--- src/rtl/sync_mod_counter.sv ---
// Fully synchronous modulo-N up/down counter with load, enable, direction,
// wrap / saturate / one-shot modes, terminal count and cascade carry.
// Chain stages by feeding carry_out of one stage into en of the next.
module sync_mod_counter #(
  parameter int WIDTH     = 3,
  parameter int MODULUS   = 8,
  parameter int RESET_VAL = 0
) (
  input  logic             clk,
  input  logic             reset,
  input  logic             en,
  input  logic             up,
  input  logic [1:0]       mode,
  input  logic             load,
  input  logic [WIDTH-1:0] load_val,
  input  logic             start,
  output logic [WIDTH-1:0] count,
  output logic             tc,
  output logic             carry_out,
  output logic             wrap,
  output logic             busy,
  output logic             done
);

  localparam logic [WIDTH-1:0] MAX_VAL   = WIDTH'(MODULUS - 1);
  localparam logic [WIDTH-1:0] RST_COUNT = WIDTH'(RESET_VAL);
  localparam logic [1:0]       M_SAT     = 2'b01;
  localparam logic [1:0]       M_ONESHOT = 2'b10;

  typedef enum logic [1:0] {
    S_IDLE = 2'b00,
    S_RUN  = 2'b01,
    S_DONE = 2'b10
  } state_t;

  state_t           state_q, state_d;
  logic [WIDTH-1:0] count_q, count_d;
  logic             wrap_q, wrap_d;
  logic             oneshot_mode;
  logic             sat_mode;
  logic             active;
  logic [WIDTH-1:0] load_clamped;

  assign oneshot_mode = (mode == M_ONESHOT);
  assign sat_mode     = (mode == M_SAT);
  // Wrap, reserved and saturate modes always count; one-shot only while running.
  assign active       = oneshot_mode ? (state_q == S_RUN) : 1'b1;
  assign load_clamped = (load_val > MAX_VAL) ? MAX_VAL : load_val;

  assign tc        = (count_q == (up ? MAX_VAL : '0));
  assign carry_out = en & tc & active & ~sat_mode;
  assign count     = count_q;
  assign wrap      = wrap_q;
  assign busy      = (state_q == S_RUN);
  assign done      = (state_q == S_DONE);

  // Next-state logic: load > start > count; FSM falls back to IDLE outside one-shot.
  always_comb begin
    count_d = count_q;
    state_d = state_q;
    wrap_d  = 1'b0;
    if (!oneshot_mode) begin
      state_d = S_IDLE;
    end
    if (load) begin
      count_d = load_clamped;
      if (oneshot_mode) begin
        state_d = S_IDLE;
      end
    end else if (oneshot_mode && start && (state_q != S_RUN)) begin
      count_d = up ? '0 : MAX_VAL;
      state_d = S_RUN;
    end else if (en && active) begin
      if (!tc) begin
        count_d = up ? (count_q + WIDTH'(1)) : (count_q - WIDTH'(1));
      end else if (oneshot_mode) begin
        state_d = S_DONE;
      end else if (!sat_mode) begin
        count_d = up ? '0 : MAX_VAL;
        wrap_d  = 1'b1;
      end
    end
  end

  // State registers with synchronous active-low reset.
  always_ff @(posedge clk) begin
    if (!reset) begin
      count_q <= RST_COUNT;
      state_q <= S_IDLE;
      wrap_q  <= 1'b0;
    end else begin
      count_q <= count_d;
      state_q <= state_d;
      wrap_q  <= wrap_d;
    end
  end

endmodule

--- config.mk ---
export PLATFORM = asap7
export DESIGN_NAME = sync_mod_counter
export DESIGN_NICKNAME = d
export VERILOG_FILES = /design/src/rtl/sync_mod_counter.sv
export SDC_FILE = /design/constraint.sdc
export NUM_CORES = 1
export LEC_CHECK = 0
export ABC_AREA = 0
export BUFFER_PORTS_ARGS = -buffer_cell BUFx2_ASAP7_75t_R
export CAP_MARGIN = 20
export CORE_AREA = 1 1 5.1 5.3
export CORNER = BC
export DETAILED_ROUTE_END_ITERATION = 6
export DIE_AREA = 0 0 6.1 6.3
export PLACE_DENSITY = 0.71
export RECOVER_POWER = 25
export SYNTH_ARGS = -nofsm -noshare
export SYNTH_HDL_FRONTEND = slang
export SYNTH_SLANG_ARGS = --single-unit
export TNS_END_PERCENT = 5
--- constraint.sdc ---
# times in ps, capacitances in fF
create_clock -name clk -period 215 [get_ports clk]
set_input_delay 32.25 -clock clk [delete_from_list [all_inputs] [get_ports clk]]
set_output_delay 32.25 -clock clk [all_outputs]
set_load 1 [all_outputs]
Yosys cells after proc, flatten, opt, wreduce, memory -nomap -nowiden
Cells that the tools add are included.
{ "classes": {"n_eq_ne": 8, "n_bitwise": 7, "reduce_logical": 6, "mux": 18, "addsub": 2} }
{ "op_table": {"columns": ["cell", "count"], "rows": [
  ["2-to-1 mux 3 bit", 9],
  ["2-to-1 mux 2 bit", 7],
  ["!= test 4 x 3 -> 1 bit (second input constant)", 2],
  ["OR reduction 6 bit", 1],
  ["equality test 2 x 1 -> 1 bit (second input constant)", 2],
  ["equality test 2 bit (second input constant)", 2],
  ["inverter 1 bit", 4],
  ["adder 3 x 1 -> 3 bit (second input constant)", 1],
  ["bitwise AND 1 bit", 3],
  ["equality test 3 bit", 1],
  ["logical AND 1 bit", 3],
  ["AND reduction 3 bit", 1],
  ["nonzero test 3 bit", 1],
  ["subtractor 3 x 1 -> 3 bit (second input constant)", 1],
  ["2-to-1 mux 1 bit", 2],
  ["!= test 2 x 1 -> 1 bit (second input constant)", 1]
]} }
{ "totals": {"reg_bits": 6, "elab_cells": 44, "in_bits": 11} }

Depth between registers and ports, before layout
Gate-level depths: netlist of the first run.
{ "logic_depth": {"word_depth": 7, "depth_mapped": 6, "mapped_depth_nobuf": 6} }

Worst setup path after synthesis of the first run
No wires, ideal clock.
{ "synth_timing": {"path_kind": "register to register", "from": "reg count_q[0], in the netlist count[0]", "to": "reg count_q[0], in the netlist count[0]", "path_buffers": 0, "required_ps": 204.9, "setup_slack_ps": 27.9, "period_less_slack_ps": 187.1, "arrival_time_ps": 177.0, "setup_time_ps": 10.1, "path_stages_with_launch": 7, "path_cell_list": "DFFHQNx1 -> NOR2x1 -> AND3x1 -> AO21x2 -> AO32x1 -> OR4x1 -> OA211x2"} }
{ "synth_via": {"word_cells_on_any_way": 11, "cone_classes": "add/sub (2); eq/ne (3); mux (5); reduce/logical (1)"} }
{ "synth_rtl": {"columns": ["item", "line_no", "rtl"], "rows": [
  ["start, declared", "37", "logic [WIDTH-1:0] count_q, count_d;"],
  ["start signal, assigned", "92", "count_q <= count_d;"],
  ["equality test 3 bit *", "50", "assign tc = (count_q == (up ? MAX_VAL : '0));"],
  ["via tc", "18", "output logic tc,"],
  ["2-to-1 mux 3 bit", "74", "if (!tc) begin"],
  ["2-to-1 mux 3 bit", "73", "end else if (en && active) begin"],
  ["2-to-1 mux 3 bit", "70", "end else if (oneshot_mode && start && (state_q != S_RUN)) begin"],
  ["2-to-1 mux 3 bit", "65", "if (load) begin"]
]} }
The timed path passes the listed nets; every way through them passes the cells marked *. The select of a mux whose other input is x is not followed.
A chain may end at the register's enable or synchronous reset.

Worst setup path after layout of the first run
{ "layout_timing": {"from": "reg count_q[1], in the netlist count[1]", "to": "out carry_out"} }
{ "layout_via": {"elab_chain_len": 4} }
{ "layout_rtl": {"columns": ["item", "line_no", "rtl"], "rows": [
  ["equality test 3 bit", "50", null],
  ["bitwise AND 1 bit (3 in series)", "51", "assign carry_out = en & tc & active & ~sat_mode;"],
  ["end, declared", "19", "output logic carry_out,"]
]} }
Every way passes these cells.

==> results.cfg, run 1 <==
[critical_path]
reg2reg_depth = 5
worst-setup-path-type = reg -> out
worst-endpoint-required_ps = 183
critPathArrivalTime_ps = 180
cp-end-kind = primary output
crit_fanout = 4
regToRegSetupSlack_ps = 28
r2r-end = count[0]$_SDFFE_PN0P_
r2r-start = state_q[0]$_SDFF_PN0_
start_kind = flop

[floorplanning]
core_area_sq_um = 16.40
pin_count = 19
die_h_um = 6.300
dieWidth_um = 6.100
start_util = 0.4373
row_count = 15
die_area_sq_um = 38.43

[place]
preCtsSetupSlack_ps = 19.45
dp_hpwl_um = 111.2
port_buffers = 18
place_area_sq_um = 9.448
placed_cells = 105
place.gp.congestion = 0.4858

[synthesis]
seq_area_frac_synth = 0.2439
synth-seq-cells = 6
ys_top_cells_by_area = DFFHQNx1, OA21x2, OA211x2
synth_top_area_frac = 0.2439
synth_comb_area_leader = simple AND/OR/NAND/NOR gates
syn-num-nets = 67
synthCells = 56
ys_warn_count = 1
synth_xor_area_frac = 0.06707
synth-compound-area-share = 0.2642
synth_area_sq_um = 7.173
avgSynthCellArea_sq_um = 0.1281
synth_common_cells = OA21x2, DFFHQNx1, OA211x2
synth_fa_ha_area_frac = 0
ys.flop_type = DFFHQNx1
synthDistinctLibCells = 24
yosys.area.top_type = DFFHQNx1
synth_async_sr_flop_share = 0
synth_most_common_cell = OA21x2
yosys.area_share.simple = 0.2764

[global_routing]
grt_pass1_wl_um = 233
grt_start_max_net_pins = 9
grt_pass1_vias = 588
grt.total_usage = 0.04733
overflow = 0

[power_and_ir_drop]
p_leak_nw = 6.381
p_per_area_nw_per_um2 = 13550
worst_ir_drop_vdd_mv = 3.631

[finish]
antenna_cells = 0
stdcell_area_sq_um = 10.18
nets = 96
stdcell_count = 113
area.growth.synth_to_final_pct = 41.88
drive_above_1_share = 0.6867

[sta]
finalSetupViolCount = 0
fin_ws_ps = 3.216
skew_ps = 1.319
holdWs_ps = 23.92
worstMarginPinSlew_ps = 45.79
slew_headroom = 0.8569
tns_ps = 0
slew_violations = 0
finalCriticalPeriod_ps = 211.8
fmax_mhz = 4722
hold_viol_final = 0
post-route-period-util = 0.9850
rsz0062_at_grt = true

[clock_network]
path_clk_slew_ps = 10
ctsHtreeMaxLevel = 1
clock_latency_ps = 27
cts_buffers = 3
cts_tree = done
ctsHoldBuffers = 0
clock-sinks = 6
clock_path_buffers = 2
cts_root_buf = BUFx2

[route]
drt_iter0_drc = 14
remaining_drc_errors = 0
viasPerCell = 5.336
wl_per_cell_um = 1.212
vias = 603
drt-total-wl_um = 137
drt_pass1_iterations = 2
ant_nets = 0

[hold_path]
hold_end = wrap$_SDFF_PP0_
hold_class = in -> reg
min_from = reset
hold_depth = 2

[job]
max-cap-violations = 0

[outcome]
status = completed
==> critical path, stage by stage, from the launching register on <==
cell and delay (ps):
DFFHQNx1 40, BUFx3 18, INVx3 7, NOR2x2 8, AO21x2 19, OA211x2 32
OA21x2 15, BUFx3 12
==> cell usage in the layout (no fill, tap or decap) <==
cell	n
OR3x1	1
AND3x1	1
OR3x2	1
NOR2x1	2
BUFx3	7
OA21x2	7
AO32x1	1
INVx1	3
BUFx2	20
XNOR2x2	3
DFFHQNx1	6
CKINVDCx20	1
NAND2x1	3
AOI22x1	1
AOI21x1	1
NOR2x2	2
AND5x1	1
OR4x1	3
AO21x2	1
AND2x2	4
NAND3x1	1
OAI21x1	1
INVx2	4
INVx3	2
OA211x2	5
AND4x1	1
==> worst max-delay path by stage <==
stage / startpoint / endpoint / slack, ps
after floorplan: count[0]$_SDFFE_PN0P_ / count[0]$_SDFFE_PN0P_ / 28
after global placement: start / count[0]$_SDFFE_PN0P_ / 20
after detailed placement: start / count[0]$_SDFFE_PN0P_ / 19
after CTS: count[1]$_SDFFE_PN0P_ / carry_out / 1
after global routing: count[1]$_SDFFE_PN0P_ / carry_out / -2
final: count[1]$_SDFFE_PN0P_ / carry_out / 3
==> final cells by class <==
type	count	area, sq um
Clock buffer	3	0.2187
Fill cell	89	6.226
Inverter	10	1.064
Multi-Input combinational cell	40	4.418
Sequential cell	6	1.750
Tap cell	30	0.8748
Timing Repair Buffer	24	1.852
==> repair_timing <==
action / 4_1_cts / 5_1_grt
pin swaps: 1 / 2
setup buffers: 2 / 3
setup endpoints to repair: 1 / 1
resized for setup: 0 / 2
==> cells by family after synthesis <==
family                 after synthesis
XOR/XNOR                             3
buffers and inverters               10
AO/OA/AOI/OAI                       17
AND/OR/NAND/NOR                     20
flip-flops                           6
==> power by group <==
part	switching, mW	internal [mW]
clock network	0.0166	0.0186
logic	0.0233	0.0315
registers	0.00246	0.0454
==> metal layers <==
| layer | wire [um] | track usage | part of all wire | up-vias |
|---|---|---|---|---|
| M1 | - | - | - | 252 |
| M2 | 53 | 0.1025 | 0.39 | 298 |
| M3 | 57 | 0.08137 | 0.42 | 38 |
| M4 | 15 | 0.02752 | 0.11 | 15 |
| M5 | 9 | 0.02394 | 0.066 | 0 |
| M6 | 0 | 0 | 0 | 0 |
| M7 | 0 | 0 | 0 | - |
==> flip-flops by register name, summed over array words and instances, names as in the netlist <==
| register | cells |
|---|---|
| count | 3 |
| state_q | 2 |
| wrap | 1 |
==> stage by stage <==
stage / utilization / power, mW
2_1_floorplan: - / 0.08239
3_3_place_gp: 0.5760 / 0.09812
3_5_place_dp: 0.5760 / 0.09798
4_1_cts: 0.6000 / 0.1340
5_1_grt: 0.6204 / 0.1427
6_report: 0.6204 / 0.1379
Power figures use the tool's default switching activity.
==> inputs of run 2 (changes only) <==
==> constraint.sdc (replaced) <==
# times in ps, capacitances in fF
create_clock -name clk -period 270 [get_ports clk]
set_input_delay 40.5 -clock clk [delete_from_list [all_inputs] [get_ports clk]]
set_output_delay 40.5 -clock clk [all_outputs]
set_load 1 [all_outputs]
==> results.cfg, run 2 (synthesis gave the netlist of run 1 again) <==
[hold_path]
hold_depth = 2
min_from = reset
hold_class = in -> reg

[sta]
rsz0062_at_grt = false
finalSetupViolCount = 0
post-route-period-util = 0.8659
skew_ps = 1.026
tns_ps = 0
fin_ws_ps = 36.20
holdWs_ps = 31.47
fmax_mhz = 4277
hold_viol_final = 0
worstMarginPinSlew_ps = 45.96
finalCriticalPeriod_ps = 233.8
slew_headroom = 0.8564
slew_violations = 0

[global_routing]
grt.total_usage = 0.04672
grt_pass1_wl_um = 225
grt_pass1_vias = 587
overflow = 0
grt_start_max_net_pins = 9

[finish]
stdcell_count = 107
final_common_cell = BUFx2
area.growth.synth_to_final_pct = 33.54
nets = 90
utilization = 0.5840
antenna_cells = 0
fill_cells = 89
layout_common_cells = BUFx2, OA21x2, DFFHQNx1
stdcell_area_sq_um = 9.579
largest_reg_flops = 3
drive_above_1_share = 0.6494

[clock_network]
cts_tree = done
ctsHtreeMaxLevel = 1
clock-sinks = 6
path_clk_slew_ps = 10
clock_latency_ps = 27
ctsHoldBuffers = 0
cts_buffers = 3
clock_path_buffers = 2
cts_resized = 0
postCtsSetupBuffers = 0
cts_root_buf = BUFx2

[critical_path]
start_kind = flop
r2r-start = count[0]$_SDFFE_PN0P_
path_buf_inv = 1
crit_chain = NOR2x1, AND3x1, AO21x2, OA211x2, OA21x2, BUFx2
worst-setup-path-type = reg -> out
crit_slowest_cell = DFFHQNx1
crit_fanout = 5
path_depth = 6
worst-endpoint-required_ps = 230
slowest_delay_ps = 52
cp-end-kind = primary output
critPathArrivalTime_ps = 193
cp-startpoint = count[0]$_SDFFE_PN0P_
reg2reg_depth = 6
crit_family = compound AO/OA/AOI/OAI gates

[floorplanning]
die_area_sq_um = 38.43
dieWidth_um = 6.100
start_util = 0.4373
die_h_um = 6.300
row_count = 15
core_area_sq_um = 16.40
pin_count = 19

[place]
port_buffers = 18
dp_hpwl_um = 106.6
preCtsSetupSlack_ps = 66.87
placed_cells = 104
place.gp.congestion = 0.4798
place_area_sq_um = 9.360

[route]
ant_nets = 0
drt_iter0_drc = 4
route.m3.wl_um = 53
drt-total-wl_um = 128
vias = 580
wirelength_m2_um = 49
wl_m4_um = 15
remaining_drc_errors = 0
drt_pass1_iterations = 2
viasPerCell = 5.421
wl_per_cell_um = 1.196

[power_and_ir_drop]
clkPwrFrac = 0.267
p_comb_frac = 0.356
p_total_uw = 104.2
p_seq_frac = 0.377
swShare = 0.3101
p_leak_nw = 5.775
p_int_uw = 71.86
p_per_area_nw_per_um2 = 10870
worst_ir_drop_vdd_mv = 2.277
switchingPower_uw = 32.31

[job]
max-cap-violations = 0

[outcome]
status = completed
## run 2: power by group through the flow
stage               logic [mW]  clock network [mW]  registers (mW)
detailed placement      0.0371                   0          0.0402
global route            0.0386              0.0301          0.0394
finish                  0.0371              0.0278          0.0393
global placement        0.0372                   0          0.0402
floorplan               0.0258                   0          0.0398
CTS                     0.0373              0.0277          0.0393
## run 2: metal layers
metal / vias to the layer above / global-route usage / part of all wire
M7: - / 0 / 0
M6: 0 / 0 / 0
M5: 0 / 0.03156 / 0.078
M4: 20 / 0.02752 / 0.12
M3: 38 / 0.07323 / 0.41
M2: 282 / 0.1021 / 0.38
M1: 240 / - / -
## run 2: cell type report
type | instances | area, sq um | share of cell area
Inverter | 10 | 1.064 | 0.1111
Clock buffer | 3 | 0.2187 | 0.02283
Sequential cell | 6 | 1.750 | 0.1826
Timing Repair Buffer | 18 | 1.312 | 0.1370
Multi-Input combinational cell | 40 | 4.359 | 0.4551
Tap cell | 30 | 0.8748 | 0.09132
## run 2: path summary, 6_finish.rpt
kind | slack [ps] | end
setup / recovery | 36 | carry_out
hold / removal | 31 | wrap$_SDFF_PP0_
setup reg to reg | 80 | count[0]$_SDFFE_PN0P_
hold reg to reg | 52 | state_q[1]$_SDFF_PN0_
==> inputs of run 3 (changes only) <==
==> constraint.sdc (replaced) <==
# times in ps, capacitances in fF
create_clock -name clk -period 270 [get_ports clk]
set_input_delay 13.5 -clock clk [delete_from_list [all_inputs] [get_ports clk]]
set_output_delay 13.5 -clock clk [all_outputs]
set_load 1 [all_outputs]
==> results.cfg, run 3 (synthesis gave the netlist of run 1 again) <==
[sta]
fin_ws_ps = 64.78
slew_violations = 0
post-route-period-util = 0.7601
worstMarginPinSlew_ps = 46.46
holdWs_ps = 4.750
finalSetupViolCount = 0
tns_ps = 0
slew_headroom = 0.8548
finalCriticalPeriod_ps = 205.2
skew_ps = 0.8792
fmax_mhz = 4873
hold_viol_final = 0
rsz0062_at_grt = false

[hold_path]
hold_end = wrap$_SDFF_PP0_
min_from = reset
hold_depth = 2
hold_class = in -> reg

[route]
route.m3.wl_um = 60
drt_pass1_iterations = 2
remaining_drc_errors = 0
drt_iter0_drc = 3
wl_m4_um = 13
wl_per_cell_um = 1.234
ant_nets = 0
wirelength_m2_um = 50
vias = 578
drt-total-wl_um = 132
viasPerCell = 5.402

[power_and_ir_drop]
p_total_uw = 103.6
switchingPower_uw = 31.68
worst_ir_drop_vdd_mv = 2.124
p_seq_frac = 0.379
p_per_area_nw_per_um2 = 10810
p_leak_nw = 5.775
clkPwrFrac = 0.261
p_comb_frac = 0.360
swShare = 0.3059
p_int_uw = 71.88

[clock_network]
ctsHtreeMaxLevel = 1
path_clk_slew_ps = 9
clock-sinks = 6
postCtsSetupBuffers = 0
ctsHoldBuffers = 0
cts_buffers = 3
clock_latency_ps = 27
clock_path_buffers = 2
cts_resized = 0
cts_root_buf = BUFx2
cts_tree = done

[critical_path]
start_kind = flop
crit_fanout = 5
worst-endpoint-required_ps = 257
worst-setup-path-type = reg -> out
r2r-start = count[0]$_SDFFE_PN0P_
cp-startpoint = count[0]$_SDFFE_PN0P_
cp-end-kind = primary output
r2r-end = count[1]$_SDFFE_PN0P_
regToRegSetupSlack_ps = 81
reg2reg_depth = 6
critPathArrivalTime_ps = 192

[floorplanning]
core_area_sq_um = 16.40
start_util = 0.4373
row_count = 15
die_h_um = 6.300
dieWidth_um = 6.100
pin_count = 19
die_area_sq_um = 38.43

[global_routing]
grt_start_max_net_pins = 9
overflow = 0
grt.total_usage = 0.04769
grt_pass1_vias = 567
grt_pass1_wl_um = 230

[finish]
nets = 90
multi_input_area_sq_um = 4.359
utilization = 0.5840
fill_cells = 95
ff_latch_area_sq_um = 1.750
largest_reg_flops = 3
antenna_cells = 0
drive_above_1_share = 0.6494
final_common_cell = BUFx2
area.growth.synth_to_final_pct = 33.54
layout_common_cells = BUFx2, OA21x2, DFFHQNx1

[place]
port_buffers = 18
preCtsSetupSlack_ps = 76.47
dp_hpwl_um = 116.5
place.gp.congestion = 0.4829

[job]
max-cap-violations = 0

[outcome]
status = completed
[run 3: cell counts in the layout (fill, tap and decap cells not counted)]
No cell type changed its count.
[run 3: how the worst max path moves through the flow]
stage,end
after floorplan,count[0]$_SDFFE_PN0P_
after global placement,count[0]$_SDFFE_PN0P_
after detailed placement,count[0]$_SDFFE_PN0P_
after CTS,carry_out
after global routing,carry_out
final,carry_out
[run 3: power by group through the flow]
stage               Sequential (mW)  Clock, mW  Combinational [mW]
CTS                          0.0392     0.0273              0.0375
floorplan                    0.0398          0              0.0258
global placement             0.0402          0              0.0373
global route                 0.0394     0.0289              0.0388
detailed placement           0.0401          0              0.0374
finish                       0.0393     0.0270              0.0373
[run 3: worst max-delay path, cell delays in order (launching register included)]
cell and delay, ps:
DFFHQNx1 51, NOR2x1 19, AND3x1 16, AO21x2 20, OA211x2 30, OA21x2 15
BUFx2 13
[run 3: area by class of cell]
class,instances,area share
sequential,6,0.1826
multi-input combinational,40,0.4551
clock buffer,3,0.02283
tap,30,0.09132
inverter,10,0.1111
timing repair buffer,18,0.1370
[run 3: stage by stage]
step                      instances  instance area, sq um
final                           107                 9.579
after floorplan                  56                 7.173
after CTS                       107                 9.579
after global placement          104                 9.360
after detailed placement        104                 9.360
after global routing            107                 9.579
[run 3: metal layers]
metal	part of all wire	global-route usage
M7	0	0
M6	0	0
M5	0.053	0.02394
M4	0.098	0.03211
M3	0.45	0.08299
M2	0.38	0.09816
